$ cat src/rtl/mux_stream_nx1.sv
// Registered N-to-1 valid/ready stream multiplexer with fixed-select or
// round-robin arbitration feeding a single one-entry output register.
module mux_stream_nx1 #(
   parameter int WIDTH    = 32,
   parameter int CHANNELS = 4,
   localparam int SEL_W   = (CHANNELS > 2) ? $clog2(CHANNELS) : 1
) (
   input  logic                      clk,
   input  logic                      rst_n,
   input  logic                      mode,
   input  logic [SEL_W-1:0]          sel,
   input  logic [CHANNELS*WIDTH-1:0] in_data,
   input  logic [CHANNELS-1:0]       in_valid,
   output logic [CHANNELS-1:0]       in_ready,
   output logic [WIDTH-1:0]          out_data,
   output logic [SEL_W-1:0]          out_chan,
   output logic                      out_valid,
   input  logic                      out_ready
);

   logic [SEL_W-1:0] ptr;
   logic             load_en;
   logic             gnt_any;
   logic [SEL_W-1:0] gnt_idx;
   logic             xfer;
   logic [SEL_W-1:0] ptr_next;

   assign load_en = !out_valid || out_ready;

   always_comb begin : grant_logic
      int idx;
      idx     = 0;
      gnt_any = 1'b0;
      gnt_idx = '0;
      if (!mode) begin
         if (int'(sel) < CHANNELS && in_valid[sel]) begin
            gnt_any = 1'b1;
            gnt_idx = sel;
         end
      end else begin
         // Scan from the pointer, wrapping at CHANNELS (not at 2**SEL_W).
         for (int k = 0; k < CHANNELS; k++) begin
            idx = int'(ptr) + k;
            if (idx >= CHANNELS) idx = idx - CHANNELS;
            if (!gnt_any && in_valid[idx]) begin
               gnt_any = 1'b1;
               gnt_idx = SEL_W'(idx);
            end
         end
      end
   end

   // Reset masks ready so nothing is consumed from producers during reset.
   assign xfer     = rst_n && gnt_any && load_en;
   assign in_ready = xfer ? ({{(CHANNELS-1){1'b0}}, 1'b1} << gnt_idx) : '0;
   assign ptr_next = (gnt_idx == SEL_W'(CHANNELS-1)) ? '0 : gnt_idx + SEL_W'(1);

   always_ff @(posedge clk) begin
      if (!rst_n) begin
         out_valid <= 1'b0;
         out_data  <= '0;
         out_chan  <= '0;
         ptr       <= '0;
      end else if (xfer) begin
         out_valid <= 1'b1;
         out_data  <= in_data[int'(gnt_idx)*WIDTH +: WIDTH];
         out_chan  <= gnt_idx;
         if (mode) ptr <= ptr_next;
      end else if (out_ready) begin
         out_valid <= 1'b0;
      end
   end

endmodule
$ cat config.mk
export PLATFORM = asap7
export DESIGN_NAME = mux_stream_nx1
export DESIGN_NICKNAME = d
export VERILOG_FILES = /design/src/rtl/mux_stream_nx1.sv
export SDC_FILE = /design/constraint.sdc
export NUM_CORES = 1
export LEC_CHECK = 0
export ABC_AREA = 1
export ABC_CLOCK_PERIOD_IN_PS = 545
export BUFFER_PORTS_ARGS = -buffer_cell BUFx2_ASAP7_75t_R
export CAP_MARGIN = 30
export CORE_UTILIZATION = 30
export CORNER = WC
export CTS_BUF_LIST = BUFx2_ASAP7_75t_R BUFx4_ASAP7_75t_R BUFx8_ASAP7_75t_R
export CTS_CLUSTER_SIZE = 14
export DETAILED_ROUTE_END_ITERATION = 16
export GPL_TIMING_DRIVEN = 0
export SLEW_MARGIN = 15
export SYNTH_ARGS = -nofsm -noshare
export SYNTH_HDL_FRONTEND = slang
export SYNTH_SLANG_ARGS = --single-unit
$ cat constraint.sdc
# times in ps, capacitances in fF
create_clock -name clk -period 545 [get_ports clk]
set_clock_uncertainty 10 [all_clocks]
set_input_delay 81.75 -clock clk [delete_from_list [all_inputs] [get_ports clk]]
set_output_delay 81.75 -clock clk [all_outputs]
set_load 1 [all_outputs]
[Word-level counts from Yosys, hierarchy flattened]
Cells that the tools add are included.
Storage, ports and cells
  register bits after elaboration: 37
  latch bits: 0
  memory bits (writable): 0
  ROM bits: 0
  input bits: 138
  output and inout bits: 39
  word-level logic and storage cells: 77
  memories kept: 0
Operators by class
  add/subtract/negate cells: 8
  multipliers: 0
  divide/modulo/power cells: 0
  magnitude comparators: 9
  equal/unequal tests: 1
  shifts and indexed selects: 2
  muxes and demuxes: 41
  bitwise gates (word level): 0
  reductions and logical operators: 12
Operators by type and width (count)
  two-way mux 32 bit: 8
  < comparator 32 x 4 -> 1 bit (second input constant): 4
  variable part select 128 x 8 -> 32 bit: 1
  two-way mux 1 bit: 20
  two-way mux 2 bit: 7
  subtractor 3 x 3 -> 4 bit (second input constant): 3
  binary-select mux 1 bit (select 2 bit): 5
  greater-or-equal comparator 3 bit (second input constant): 3
  adder 2 x 2 -> 3 bit (second input constant): 2
  logical AND 1 bit: 5
  logical NOT 1 bit: 4
  two-way mux 4 bit: 1
  left shift 1 x 2 -> 4 bit (first input constant): 1
  subtractor 2 x 3 -> 4 bit (second input constant): 1
  adder 2 x 1 -> 3 bit (second input constant): 1
  greater-or-equal comparator 2 x 3 -> 1 bit (second input constant): 1
  < comparator 2 x 3 -> 1 bit (second input constant): 1
  adder 2 x 1 -> 2 bit (second input constant): 1
  equality test 2 bit (second input constant): 1
  AND reduction 2 bit: 1
  nonzero test 2 bit: 1
  logical OR 1 bit: 1

[Logic depth before layout (Yosys ltp)]
Gate-level depths: netlist of the first run.
  depth in word-level cells: 23
  gate-level depth with buffers: 15
  depth with buffers taken out: 12

[Worst setup path before layout of the first run]
Ideal clock, no wire load.
  path kind: register to output
  start: register ptr[0]
  end: output port in_ready[1]
  data arrival time: 489.8 ps
  required time: 453.2 ps
  slack: -36.5 ps
  stages on the path, launching flop included: 12
  path buffers: 3
  cells stage by stage: DFFHQNx1 > BUFx12f > XOR2x2 > OAI21x1 > NAND2x1 > NOR2x1 > NOR2x1 > OAI21x1 > BUFx6f > BUFx3 > NAND2x1 > NOR2x1
Between the ends
  word-level cells in the longest chain between the ends: 23
  elaborated cells between the ends (all ways): 54
  classes of those cells: 7 x add/sub; 4 x order compare; 1 x shift; 34 x mux; 8 x reduce/logical
RTL lines
  start, declared: line 21  | logic [SEL_W-1:0] ptr;
  start signal, assigned: line 68  | if (mode) ptr <= ptr_next;
  subtractor 2 x 3 -> 4 bit or greater-or-equal comparator 2 x 3 -> 1 bit (tied branches): line 44  | if (idx >= CHANNELS) idx = idx - CHANNELS;
  two-way mux 32 bit: line 44
  two-way mux 32 bit: line 35  | if (!mode) begin
  binary-select mux 1 bit (select 2 bit): line 45  | if (!gnt_any && in_valid[idx]) begin
  two-way mux 1 bit (not written as such) (2 in a row): line 45
  two-way mux 1 bit: line 45
  two-way mux 1 bit: line 35
  logical NOT 1 bit: line 45
  [... 5 more ...]
  two-way mux 1 bit: line 45
  two-way mux 1 bit: line 35
  logical NOT 1 bit: line 45
  logical AND 1 bit: line 45
  two-way mux 1 bit: line 45
  two-way mux 1 bit: line 35
  logical AND 1 bit (2 in a row): line 54  | assign xfer = rst_n && gnt_any && load_en;
  two-way mux 4 bit (*): line 55  | assign in_ready = xfer ? ({{(CHANNELS-1){1'b0}}, 1'b1} << gnt_idx) : '0;
  end, declared: line 14  | output logic [CHANNELS-1:0] in_ready,
Every way passes the cells marked *; elsewhere a longest branch is shown, timed or not. The select of a mux whose other input is x is not followed.

[Worst setup path in the final report of the first run]
Ends and elaborated chain as after synthesis.

==> qor.csv, run 1 <==
stage,metric,value,unit
run_status,outcome,finished with violations,
run_status,failing checks,negative setup slack,
run,Max Cap Viol,0,
critical_path,Critical Path Start,ptr[0]$_SDFFE_PN0P_,
route,routed vias,4984,
die,die width,15.8,um
synth,Seq cells post-synth,37,
synth,"area leader, netlist",NAND2x1,
die,I/O Pins,177,
finish,Antenna diodes,0,
synth,YS warnings,1,
die,row cnt,50,
die,core box area,185,um2
placement,DP Area,73.3,um2
pwr,Pwr per Cell Area,3690,mW/mm2
synth,"Distinct cells, synth",23,
pwr,Static Leak,967,nW
critical_path,CP Class,reg2out,
timing,Tmin final,669,ps
critical_path,CP max FO,5,
synth,post-synthesis sequential area ratio,18.9,%
route,drt pass-1 iters,3,
timing,measured slew at the worst slew-check pin,111,ps
cts,number of H-tree levels,2,
synth,"top cells by area, synth","NAND2x1 (23%), DFFHQNx1 (19%), AOI21x1 (10%), OAI21x1 (7.8%), NAND3x1 (6.5%)",
pwr,peak supply drop,0.00101,V
critical_path,Setup crit end kind,output port,
pwr,total power,0.296,mW
hold_path,min-delay worst type,in2reg,
synth,synthesized area per cell,0.112,um2
finish,share of layout cells above drive strength 1,44.1,%
critical_path,Reg2Reg Launch Point,ptr[0]$_SDFFE_PN0P_,
timing,Setup TNS,-3280,ps
cts,TritonCTS clock tree,done,
cts,clk sinks,37,
timing,final-report setup violation count,37,
timing,crit share post-route,123,%
hold_path,Hold Crit Start,rst_n,
finish,Area Growth Syn to Fin,40.5,%
timing,Slew HR,65.3,%
global_route,vias in the first global route,5149,
finish,Fillers,998,
die,die area,249,um2
cts,hold buffer count at cts,0,
cts,Worst-Skew Late Latency,84,ps
timing,PnR worst setup slack,-124,ps
critical_path,Worst EP required,453,ps
timing,hold_ws,21.1,ps
cts,CTS Root Cell,BUFx4,
cts,"Clk pin slew, worst setup/hold paths",39,ps
synth,Syn Inst Count,509,
timing,final hold vios,0,
synth,Yosys top cell area share,22.7,%
die,die span in y,15.8,um
cts,Max clock buf depth,2,
finish,fin area,80.2,um2
global_route,first-pass GRT wire length,2520,um
route,drt drc,0,
timing,f_max,1.50,GHz
route,Routed WL,1650,um
cts,CTS buffer count,5,
timing,RSZ-0062 raised after global routing,true,
die,Initial Util,30.8,%
finish,Final nets,874,
placement,Buffers on Ports,176,
critical_path,CP Launch Type,register,
synth,Post-Syn Nets,647,
route,routed vias/inst,5.95,
route,antenna-violating nets left,0,
global_route,GRT overflow,0,
critical_path,"Data arrival, critical path",577,ps
route,wire per inst,1.97,um
route,Iter 0 DRT Violations,67,
placement,pre-CTS WS,-92.6,ps
placement,gpl congestion,0.563,
global_route,Tot GR Track Use,7.99,%
global_route,largest net degree at the start of global routing,14,
placement,DPL Wire Length,1320,um
timing,max-slew violation count,0,
synth,"Cell Area, Synth",57.1,um2
==> cell type report <==
type / instances / area [um2] / share of cell area (%)
clock buffer: 5 / 0.510 / 0.636
clock inverter: 3 / 0.262 / 0.327
multi-input combinational: 387 / 40.8 / 50.9
sequential: 37 / 10.8 / 13.4
inverter: 52 / 2.33 / 2.91
tap: 100 / 2.92 / 3.63
timing repair buffer: 220 / 17.4 / 21.6
buffer: 33 / 5.25 / 6.54
==> kinds of logic after synthesis <==
logic type,synth area share [%]
AOI/OAI and AO/OA,23.9
xor gates and xnor gates,0.562
buffers and inverters,10.3
DFF,18.9
and+or+nand+nor,46.3
==> power by group <==
| group | leakage [nW] | internal (mW) | switching [mW] | total, mW |
|---|---|---|---|---|
| combinational | 855 | 0.0836 | 0.0906 | 0.175 |
| sequential | 100 | 0.0756 | 0.00465 | 0.0804 |
| clock | 12.5 | 0.0154 | 0.0252 | 0.0406 |
==> stage by stage <==
stage	instances	utilization (%)
2_1_floorplan	509	-
3_3_place_gp	785	39.6
3_5_place_dp	785	39.6
4_1_cts	831	43.0
5_1_grt	837	43.3
6_report	837	43.3
==> synthesized netlist by cell type, drive strengths merged <==
| cell | number |
|---|---|
| AND2 | 35 |
| BUF | 33 |
| OA21 | 4 |
| AOI21 | 50 |
| NOR2 | 42 |
| XNOR2 | 1 |
| OAI22 | 1 |
| OR3 | 13 |
| DFFHQN | 37 |
| XOR2 | 1 |
| AND3 | 1 |
| AO21 | 4 |
| INV | 52 |
| OAI21 | 38 |
| NAND2 | 160 |
| NAND3 | 23 |
| AOI211 | 14 |
==> what timing repair did <==
action | 4_1_cts | 5_1_grt
setup buffers | 33 | 6
pin swaps | 22 | 9
endpoints found under the setup margin | 38 | 40
resized for setup | 67 | 9
gates cloned | 5 | 1
==> cells in the final DEF, fill, tap and decap left out <==
cell type	n
BUFx2	209
NAND2x1	145
AOI21x1	50
INVx1	49
OAI21x1	38
NOR2x1	37
DFFHQNx1	37
AND2x2	34
NAND3x1	23
BUFx6f	16
NAND2x2	15
AOI211x1	14
BUFx12f	14
BUFx3	13
OR3x1	13
NOR2x2	5
BUFx4	5
AO21x1	4
OA21x2	4
INVx3	3
INVx2	2
BUFx12	1
XOR2x2	1
XNOR2x2	1
AND2x4	1
OAI22x1	1
AND3x1	1
INVx6	1
==> worst max-delay path, stage by stage, from the launching register on <==
cell and delay, ps:
DFFHQNx1 114, BUFx12 61, XOR2x2 60, OAI21x1 30
NAND2x2 31, OAI21x1 28, NAND3x1 34, AOI21x1 30
BUFx6f 36, NAND2x2 18, NOR2x1 18, BUFx3 30
==> routing by layer <==
metal,vias to the layer above,wire length [um],GRT usage (%)
M2,2558,642,17.6
M6,0,0,0
M7,-,0,0
M5,0,127,3.49
M3,261,742,15.6
M4,107,140,2.32
M1,2058,-,-
==> sequential cells by signal (all words and copies together), names as in the netlist <==
register / count
out_data: 32
out_chan: 2
ptr: 2
out_valid: 1
==> worst paths after layout <==
path	depth (start not counted)	endpoint	slack, ps
min reg2reg	2	out_data[8]$_SDFFE_PN0P_	85
max reg2reg	18	out_data[29]$_SDFFE_PN0P_	-110
max	11	in_ready[1]	-124
min	2	out_valid$_SDFFE_PN0P_	21
Power figures use the tool's default switching activity.
==> inputs of run 2 (changes only) <==
--- a/config.mk
+++ b/config.mk
@@ -6,7 +6,7 @@
 export NUM_CORES = 1
 export LEC_CHECK = 0
 export ABC_AREA = 1
-export ABC_CLOCK_PERIOD_IN_PS = 545
+export ABC_CLOCK_PERIOD_IN_PS = 830
 export BUFFER_PORTS_ARGS = -buffer_cell BUFx2_ASAP7_75t_R
 export CAP_MARGIN = 30
 export CORE_UTILIZATION = 30
==> constraint.sdc (replaced) <==
# times in ps, capacitances in fF
create_clock -name clk -period 830 [get_ports clk]
set_clock_uncertainty 10 [all_clocks]
set_input_delay 124.5 -clock clk [delete_from_list [all_inputs] [get_ports clk]]
set_output_delay 124.5 -clock clk [all_outputs]
set_load 1 [all_outputs]
==> qor.csv, run 2 (synthesized netlist as in run 1, its figures left out) <==
stage,metric,value,unit
timing,measured slew at the worst slew-check pin,108,ps
finish,"commonest non-fill, non-tap cell in the layout",BUFx2,
critical_path,Top delay family on crit path,buffers and inverters,
cts,CTS Root Cell,BUFx4,
critical_path,CP max FO,10,
pwr,Sequential Power Share,29.8,%
route,M3 wire len,677,um
placement,gpl congestion,0.541,
finish,number of flip-flops in the largest register,32,
global_route,GRT overflow,0,
global_route,largest net degree at the start of global routing,12,
route,Iter 0 DRT Violations,62,
pwr,Switch Pwr,0.0729,mW
pwr,Static Leak,820,nW
die,Initial Util,30.8,%
route,Routed WL,1530,um
pwr,fraction of power spent switching nets,41.1,%
critical_path,Worst path max stage delay,121,ps
finish,Area Growth Syn to Fin,29.3,%
pwr,clock power share,15.8,%
pwr,total power,0.177,mW
route,drt drc,0,
cts,"Clk pin slew, worst setup/hold paths",37,ps
route,wire length on M4,160,um
cts,TritonCTS clock tree,done,
global_route,vias in the first global route,4940,
critical_path,"Data arrival, critical path",659,ps
timing,hold_ws,61.0,ps
timing,crit share post-route,95.6,%
pwr,Logic pwr share,54.4,%
route,wire per inst,1.92,um
timing,max-slew violation count,0,
critical_path,CP Launch Type,register,
pwr,peak supply drop,0.000755,V
timing,Setup TNS,0,ps
critical_path,worst path cell trace,BUFx12f -> XOR2x2 -> OAI21x1 -> NAND2x1 -> NOR2x1 -> NOR2x1 -> OAI21x1 -> BUFx6f -> BUFx3 -> NAND2x1 -> NOR2x1 -> BUFx2,
placement,DPL Wire Length,1280,um
route,drt pass-1 iters,2,
finish,Fillers,986,
cts,number of H-tree levels,2,
finish,"commonest non-fill, non-tap cells in the layout","BUFx2 (199), NAND2x1 (148), AOI21x1 (50)",
die,die width,15.8,um
finish,Final Util,39.9,%
critical_path,reg2reg setup slack,242,ps
route,routed vias/inst,5.95,
die,core box area,185,um2
pwr,Pwr per Cell Area,2400,mW/mm2
pwr,Internal,0.104,mW
placement,Buffers on Ports,176,
finish,share of layout cells above drive strength 1,40.0,%
critical_path,Crit-path slowest cell,DFFHQNx2,
finish,Final nets,832,
finish,Antenna diodes,0,
critical_path,Worst path most repeated cell,NOR2x1,
timing,final-report setup violation count,0,
cts,Worst-Skew Late Latency,82,ps
critical_path,Crit path buffers/inverters,4,
critical_path,Setup crit end kind,output port,
die,row cnt,50,
die,I/O Pins,177,
critical_path,Worst EP required,696,ps
route,routed vias,4727,
critical_path,CP Class,reg2out,
run,Max Cap Viol,0,
die,die area,249,um2
timing,f_max,1.26,GHz
timing,final hold vios,0,
route,M2 wire length,576,um
cts,clk sinks,37,
timing,Slew HR,66.2,%
die,die span in y,15.8,um
finish,Largest regs,"out_data: 32 flops, out_chan: 2 flops, ptr: 2 flops",
timing,RSZ-0062 raised after global routing,false,
cts,Max clock buf depth,2,
global_route,first-pass GRT wire length,2380,um
global_route,Tot GR Track Use,7.50,%
route,antenna-violating nets left,0,
run_status,outcome,"complete, no violations",
hold_path,min-delay worst type,in2reg,
cts,CTS buffer count,5,
timing,Tmin final,794,ps
finish,Top reg by flops,out_data,
-- run 2: cell types whose count changed in the layout (fill, tap and decap cells not counted), moves of 3 or more --
cell     delta
BUFx6f     -11
BUFx12f    -10
BUFx2      -10
BUFx3       -9
NAND2x1     +3
NAND2x2     -3
NOR2x1      +3
NOR2x2      -3
-- run 2: worst register-to-register path: cells and delay by family (launching register included) --
family                 cells  stage delay [ps]
buffers and inverters      3              143
DFF                        1              121
AOI/OAI and AO/OA          2               56
and+or+nand+nor            9              235
-- run 2: final timing paths --
check	endpoint	from	cells after the start
setup reg to reg	out_data[18]$_SDFFE_PN0P_	ptr[0]$_SDFFE_PN0P_	14
setup / recovery	in_ready[3]	ptr[0]$_SDFFE_PN0P_	12
hold reg to reg	out_data[30]$_SDFFE_PN0P_	out_data[30]$_SDFFE_PN0P_	2
hold / removal	out_valid$_SDFFE_PN0P_	rst_n	2
-- run 2: metrics by stage --
step | instances | setup slack (ps) | area (um2)
2_1_floorplan | 509 | 206 | 57.1
3_3_place_gp | 785 | 114 | 72.8
3_5_place_dp | 785 | 112 | 72.8
4_1_cts | 793 | 11.3 | 73.7
5_1_grt | 795 | 2.48 | 73.8
6_report | 795 | 36.4 | 73.8
-- run 2: routing by layer --
metal,GRT usage (%),share of wire (%)
M2,16.0,38
M7,0,0
M4,3.08,10
M3,14.6,44
M5,2.99,7.5
M6,0,0
-- run 2: what timing repair did --
item,4_1_cts,5_1_grt
resized for setup,0,2
setup buffers,0,2
hold buffers,0,0
setup endpoints to repair,0,4
-- run 2: cell type report --
| cell class | count | area [um2] | area share, % |
|---|---|---|---|
| sequential | 37 | 10.8 | 14.6 |
| timing repair buffer | 178 | 13.0 | 17.6 |
| clock buffer | 7 | 0.758 | 1.03 |
| tap | 100 | 2.92 | 3.95 |
| clock inverter | 1 | 0.0729 | 0.0987 |
| buffer | 33 | 3.59 | 4.86 |
| inverter | 52 | 2.33 | 3.16 |
| multi-input combinational | 387 | 40.4 | 54.7 |
-- run 2: power groups by stage --
stage                     logic, mW  registers [mW]  clock network (mW)
after floorplan              0.0724          0.0542                   0
after global placement       0.0965          0.0545                   0
after detailed placement     0.0973          0.0546                   0
after CTS                    0.0976          0.0529              0.0288
after global routing          0.102          0.0532              0.0300
final                        0.0964          0.0529              0.0280
==> inputs of run 3 (changes only) <==
--- a/config.mk
+++ b/config.mk
@@ -6,9 +6,10 @@
 export NUM_CORES = 1
 export LEC_CHECK = 0
 export ABC_AREA = 1
-export ABC_CLOCK_PERIOD_IN_PS = 830
+export ABC_CLOCK_PERIOD_IN_PS = 823
 export BUFFER_PORTS_ARGS = -buffer_cell BUFx2_ASAP7_75t_R
 export CAP_MARGIN = 30
+export CORE_ASPECT_RATIO = 0.9
 export CORE_UTILIZATION = 30
 export CORNER = WC
 export CTS_BUF_LIST = BUFx2_ASAP7_75t_R BUFx4_ASAP7_75t_R BUFx8_ASAP7_75t_R
==> constraint.sdc (replaced) <==
# times in ps, capacitances in fF
create_clock -name clk -period 823 [get_ports clk]
set_clock_uncertainty 10 [all_clocks]
set_input_delay 123.45 -clock clk [delete_from_list [all_inputs] [get_ports clk]]
set_output_delay 123.45 -clock clk [all_outputs]
set_load 1 [all_outputs]
==> qor.csv, run 3 (synthesized netlist as in run 1, its figures left out) <==
stage,metric,value,unit
run_status,outcome,"complete, no violations",
route,Iter 0 DRT Violations,62,
finish,Area Growth Syn to Fin,29.3,%
route,drt drc,0,
finish,Top reg by flops,out_data,
route,Routed WL,1590,um
route,wire per inst,2.01,um
timing,crit share post-route,95.9,%
cts,CTS buffer count,5,
global_route,largest net degree at the start of global routing,12,
global_route,M4 Usage GRT,3.32,%
pwr,Static Leak,820,nW
global_route,vias in the first global route,4869,
critical_path,Crit-path slowest cell,DFFHQNx1,
global_route,GR M2 Demand/Resource,17.1,%
route,drt pass-1 iters,3,
cts,number of H-tree levels,2,
placement,gpl congestion,0.555,
critical_path,CP Launch Type,register,
hold_path,min-delay worst type,in2reg,
timing,Slew HR,63.9,%
finish,Fillers,1004,
critical_path,Reg2Reg Launch Point,ptr[0]$_SDFFE_PN0P_,
timing,max-slew violation count,0,
timing,final hold vios,0,
timing,Tmin final,790,ps
cts,Worst-Skew Late Latency,82,ps
timing,Setup TNS,0,ps
critical_path,Worst EP required,690,ps
critical_path,Critical Path Start,ptr[0]$_SDFFE_PN0P_,
finish,"commonest non-fill, non-tap cell in the layout",BUFx2,
global_route,M3 Use GR,15.0,%
pwr,Pwr per Cell Area,2440,mW/mm2
critical_path,Top delay family on crit path,buffers and inverters,
critical_path,Worst path most repeated cell,OAI21x1,
die,die width,16.5,um
route,antenna-violating nets left,0,
global_route,Tot GR Track Use,7.78,%
hold_path,Hold Crit Start,rst_n,
finish,Final nets,832,
critical_path,"Data arrival, critical path",656,ps
placement,Buffers on Ports,176,
die,I/O Pins,177,
cts,CTS Root Cell,BUFx4,
die,row cnt,48,
cts,clk sinks,37,
cts,"Clk pin slew, worst setup/hold paths",36,ps
run,Max Cap Viol,0,
global_route,GRT overflow,0,
finish,number of flip-flops in the largest register,32,
finish,share of layout cells above drive strength 1,40.1,%
critical_path,CP max FO,10,
timing,hold_ws,65.0,ps
cts,TritonCTS clock tree,done,
timing,final-report setup violation count,0,
critical_path,Worst path max stage delay,115,ps
route,routed vias/inst,6.12,
die,die area,250,um2
timing,RSZ-0062 raised after global routing,false,
pwr,peak supply drop,0.000756,V
finish,Antenna diodes,0,
finish,"commonest non-fill, non-tap cells in the layout","BUFx2 (199), NAND2x1 (146), AOI21x1 (50)",
critical_path,CP Class,reg2out,
finish,Largest regs,"out_data: 32 flops, out_chan: 2 flops, ptr: 2 flops",
die,Initial Util,30.4,%
critical_path,Setup crit end kind,output port,
timing,measured slew at the worst slew-check pin,115,ps
placement,DPL Wire Length,1310,um
timing,f_max,1.27,GHz
route,routed vias,4842,
global_route,first-pass GRT wire length,2460,um
die,core box area,188,um2
critical_path,worst path cell trace,BUFx12f -> XOR2x2 -> OAI21x1 -> NAND2x2 -> OAI21x1 -> NOR2x1 -> OAI21x1 -> BUFx6f -> BUFx3 -> NAND2x1 -> NOR2x1 -> BUFx2,
critical_path,Crit path buffers/inverters,4,
die,die span in y,15.1,um
cts,Max clock buf depth,2,
global_route,busiest layer in global routing,M2,
==> run 3: power breakdown <==
group	leakage [nW]	switching, mW	internal, mW
Combinational	706	0.0563	0.0414
Sequential	100	0.00307	0.0502
Clock	13.6	0.0150	0.0131
==> run 3: stage by stage <==
step,area (um2),setup slack (ps),power [mW],std cells,util [%]
final,73.8,33.3,0.180,791,39.4
after global routing,73.8,5.53,0.188,791,39.4
after CTS,73.6,16.6,0.181,789,39.2
after detailed placement,72.7,115,0.154,781,38.8
after global placement,72.7,120,0.153,781,38.8
after floorplan,57.1,200,0.128,509,-
==> run 3: metal layers <==
layer  part of all wire (%)  wire length (um)
M3                       45               720
M6                        0                 0
M2                       39               627
M5                      5.4                86
M7                        0                 0
M4                      9.7               155
==> run 3: final timing paths <==
| kind | cells past startpoint | slack [ps] | to |
|---|---|---|---|
| setup reg to reg | 15 | 229 | out_data[31]$_SDFFE_PN0P_ |
| setup / recovery | 12 | 33 | in_ready[3] |
| hold / removal | 2 | 65 | out_valid$_SDFFE_PN0P_ |
| hold reg to reg | 2 | 85 | out_data[20]$_SDFFE_PN0P_ |
==> run 3: cell type report <==
| class | count | area, um2 | area share (%) |
|---|---|---|---|
| clock buffers | 7 | 0.758 | 1.03 |
| repair buffers | 178 | 13.0 | 17.6 |
| well taps | 96 | 2.80 | 3.79 |
| flip-flops and latches | 37 | 10.8 | 14.6 |
| plain buffers | 33 | 3.59 | 4.86 |
| clock inverters | 1 | 0.0729 | 0.0987 |
| multi-input cells | 387 | 40.5 | 54.9 |
| inverters | 52 | 2.33 | 3.16 |
==> run 3: timing repair <==
action                                  in CTS  in global routing
resized for setup                            0                  3
hold buffers                                 0                  0
endpoints found under the setup margin       0                  4
setup buffers                                0                  2
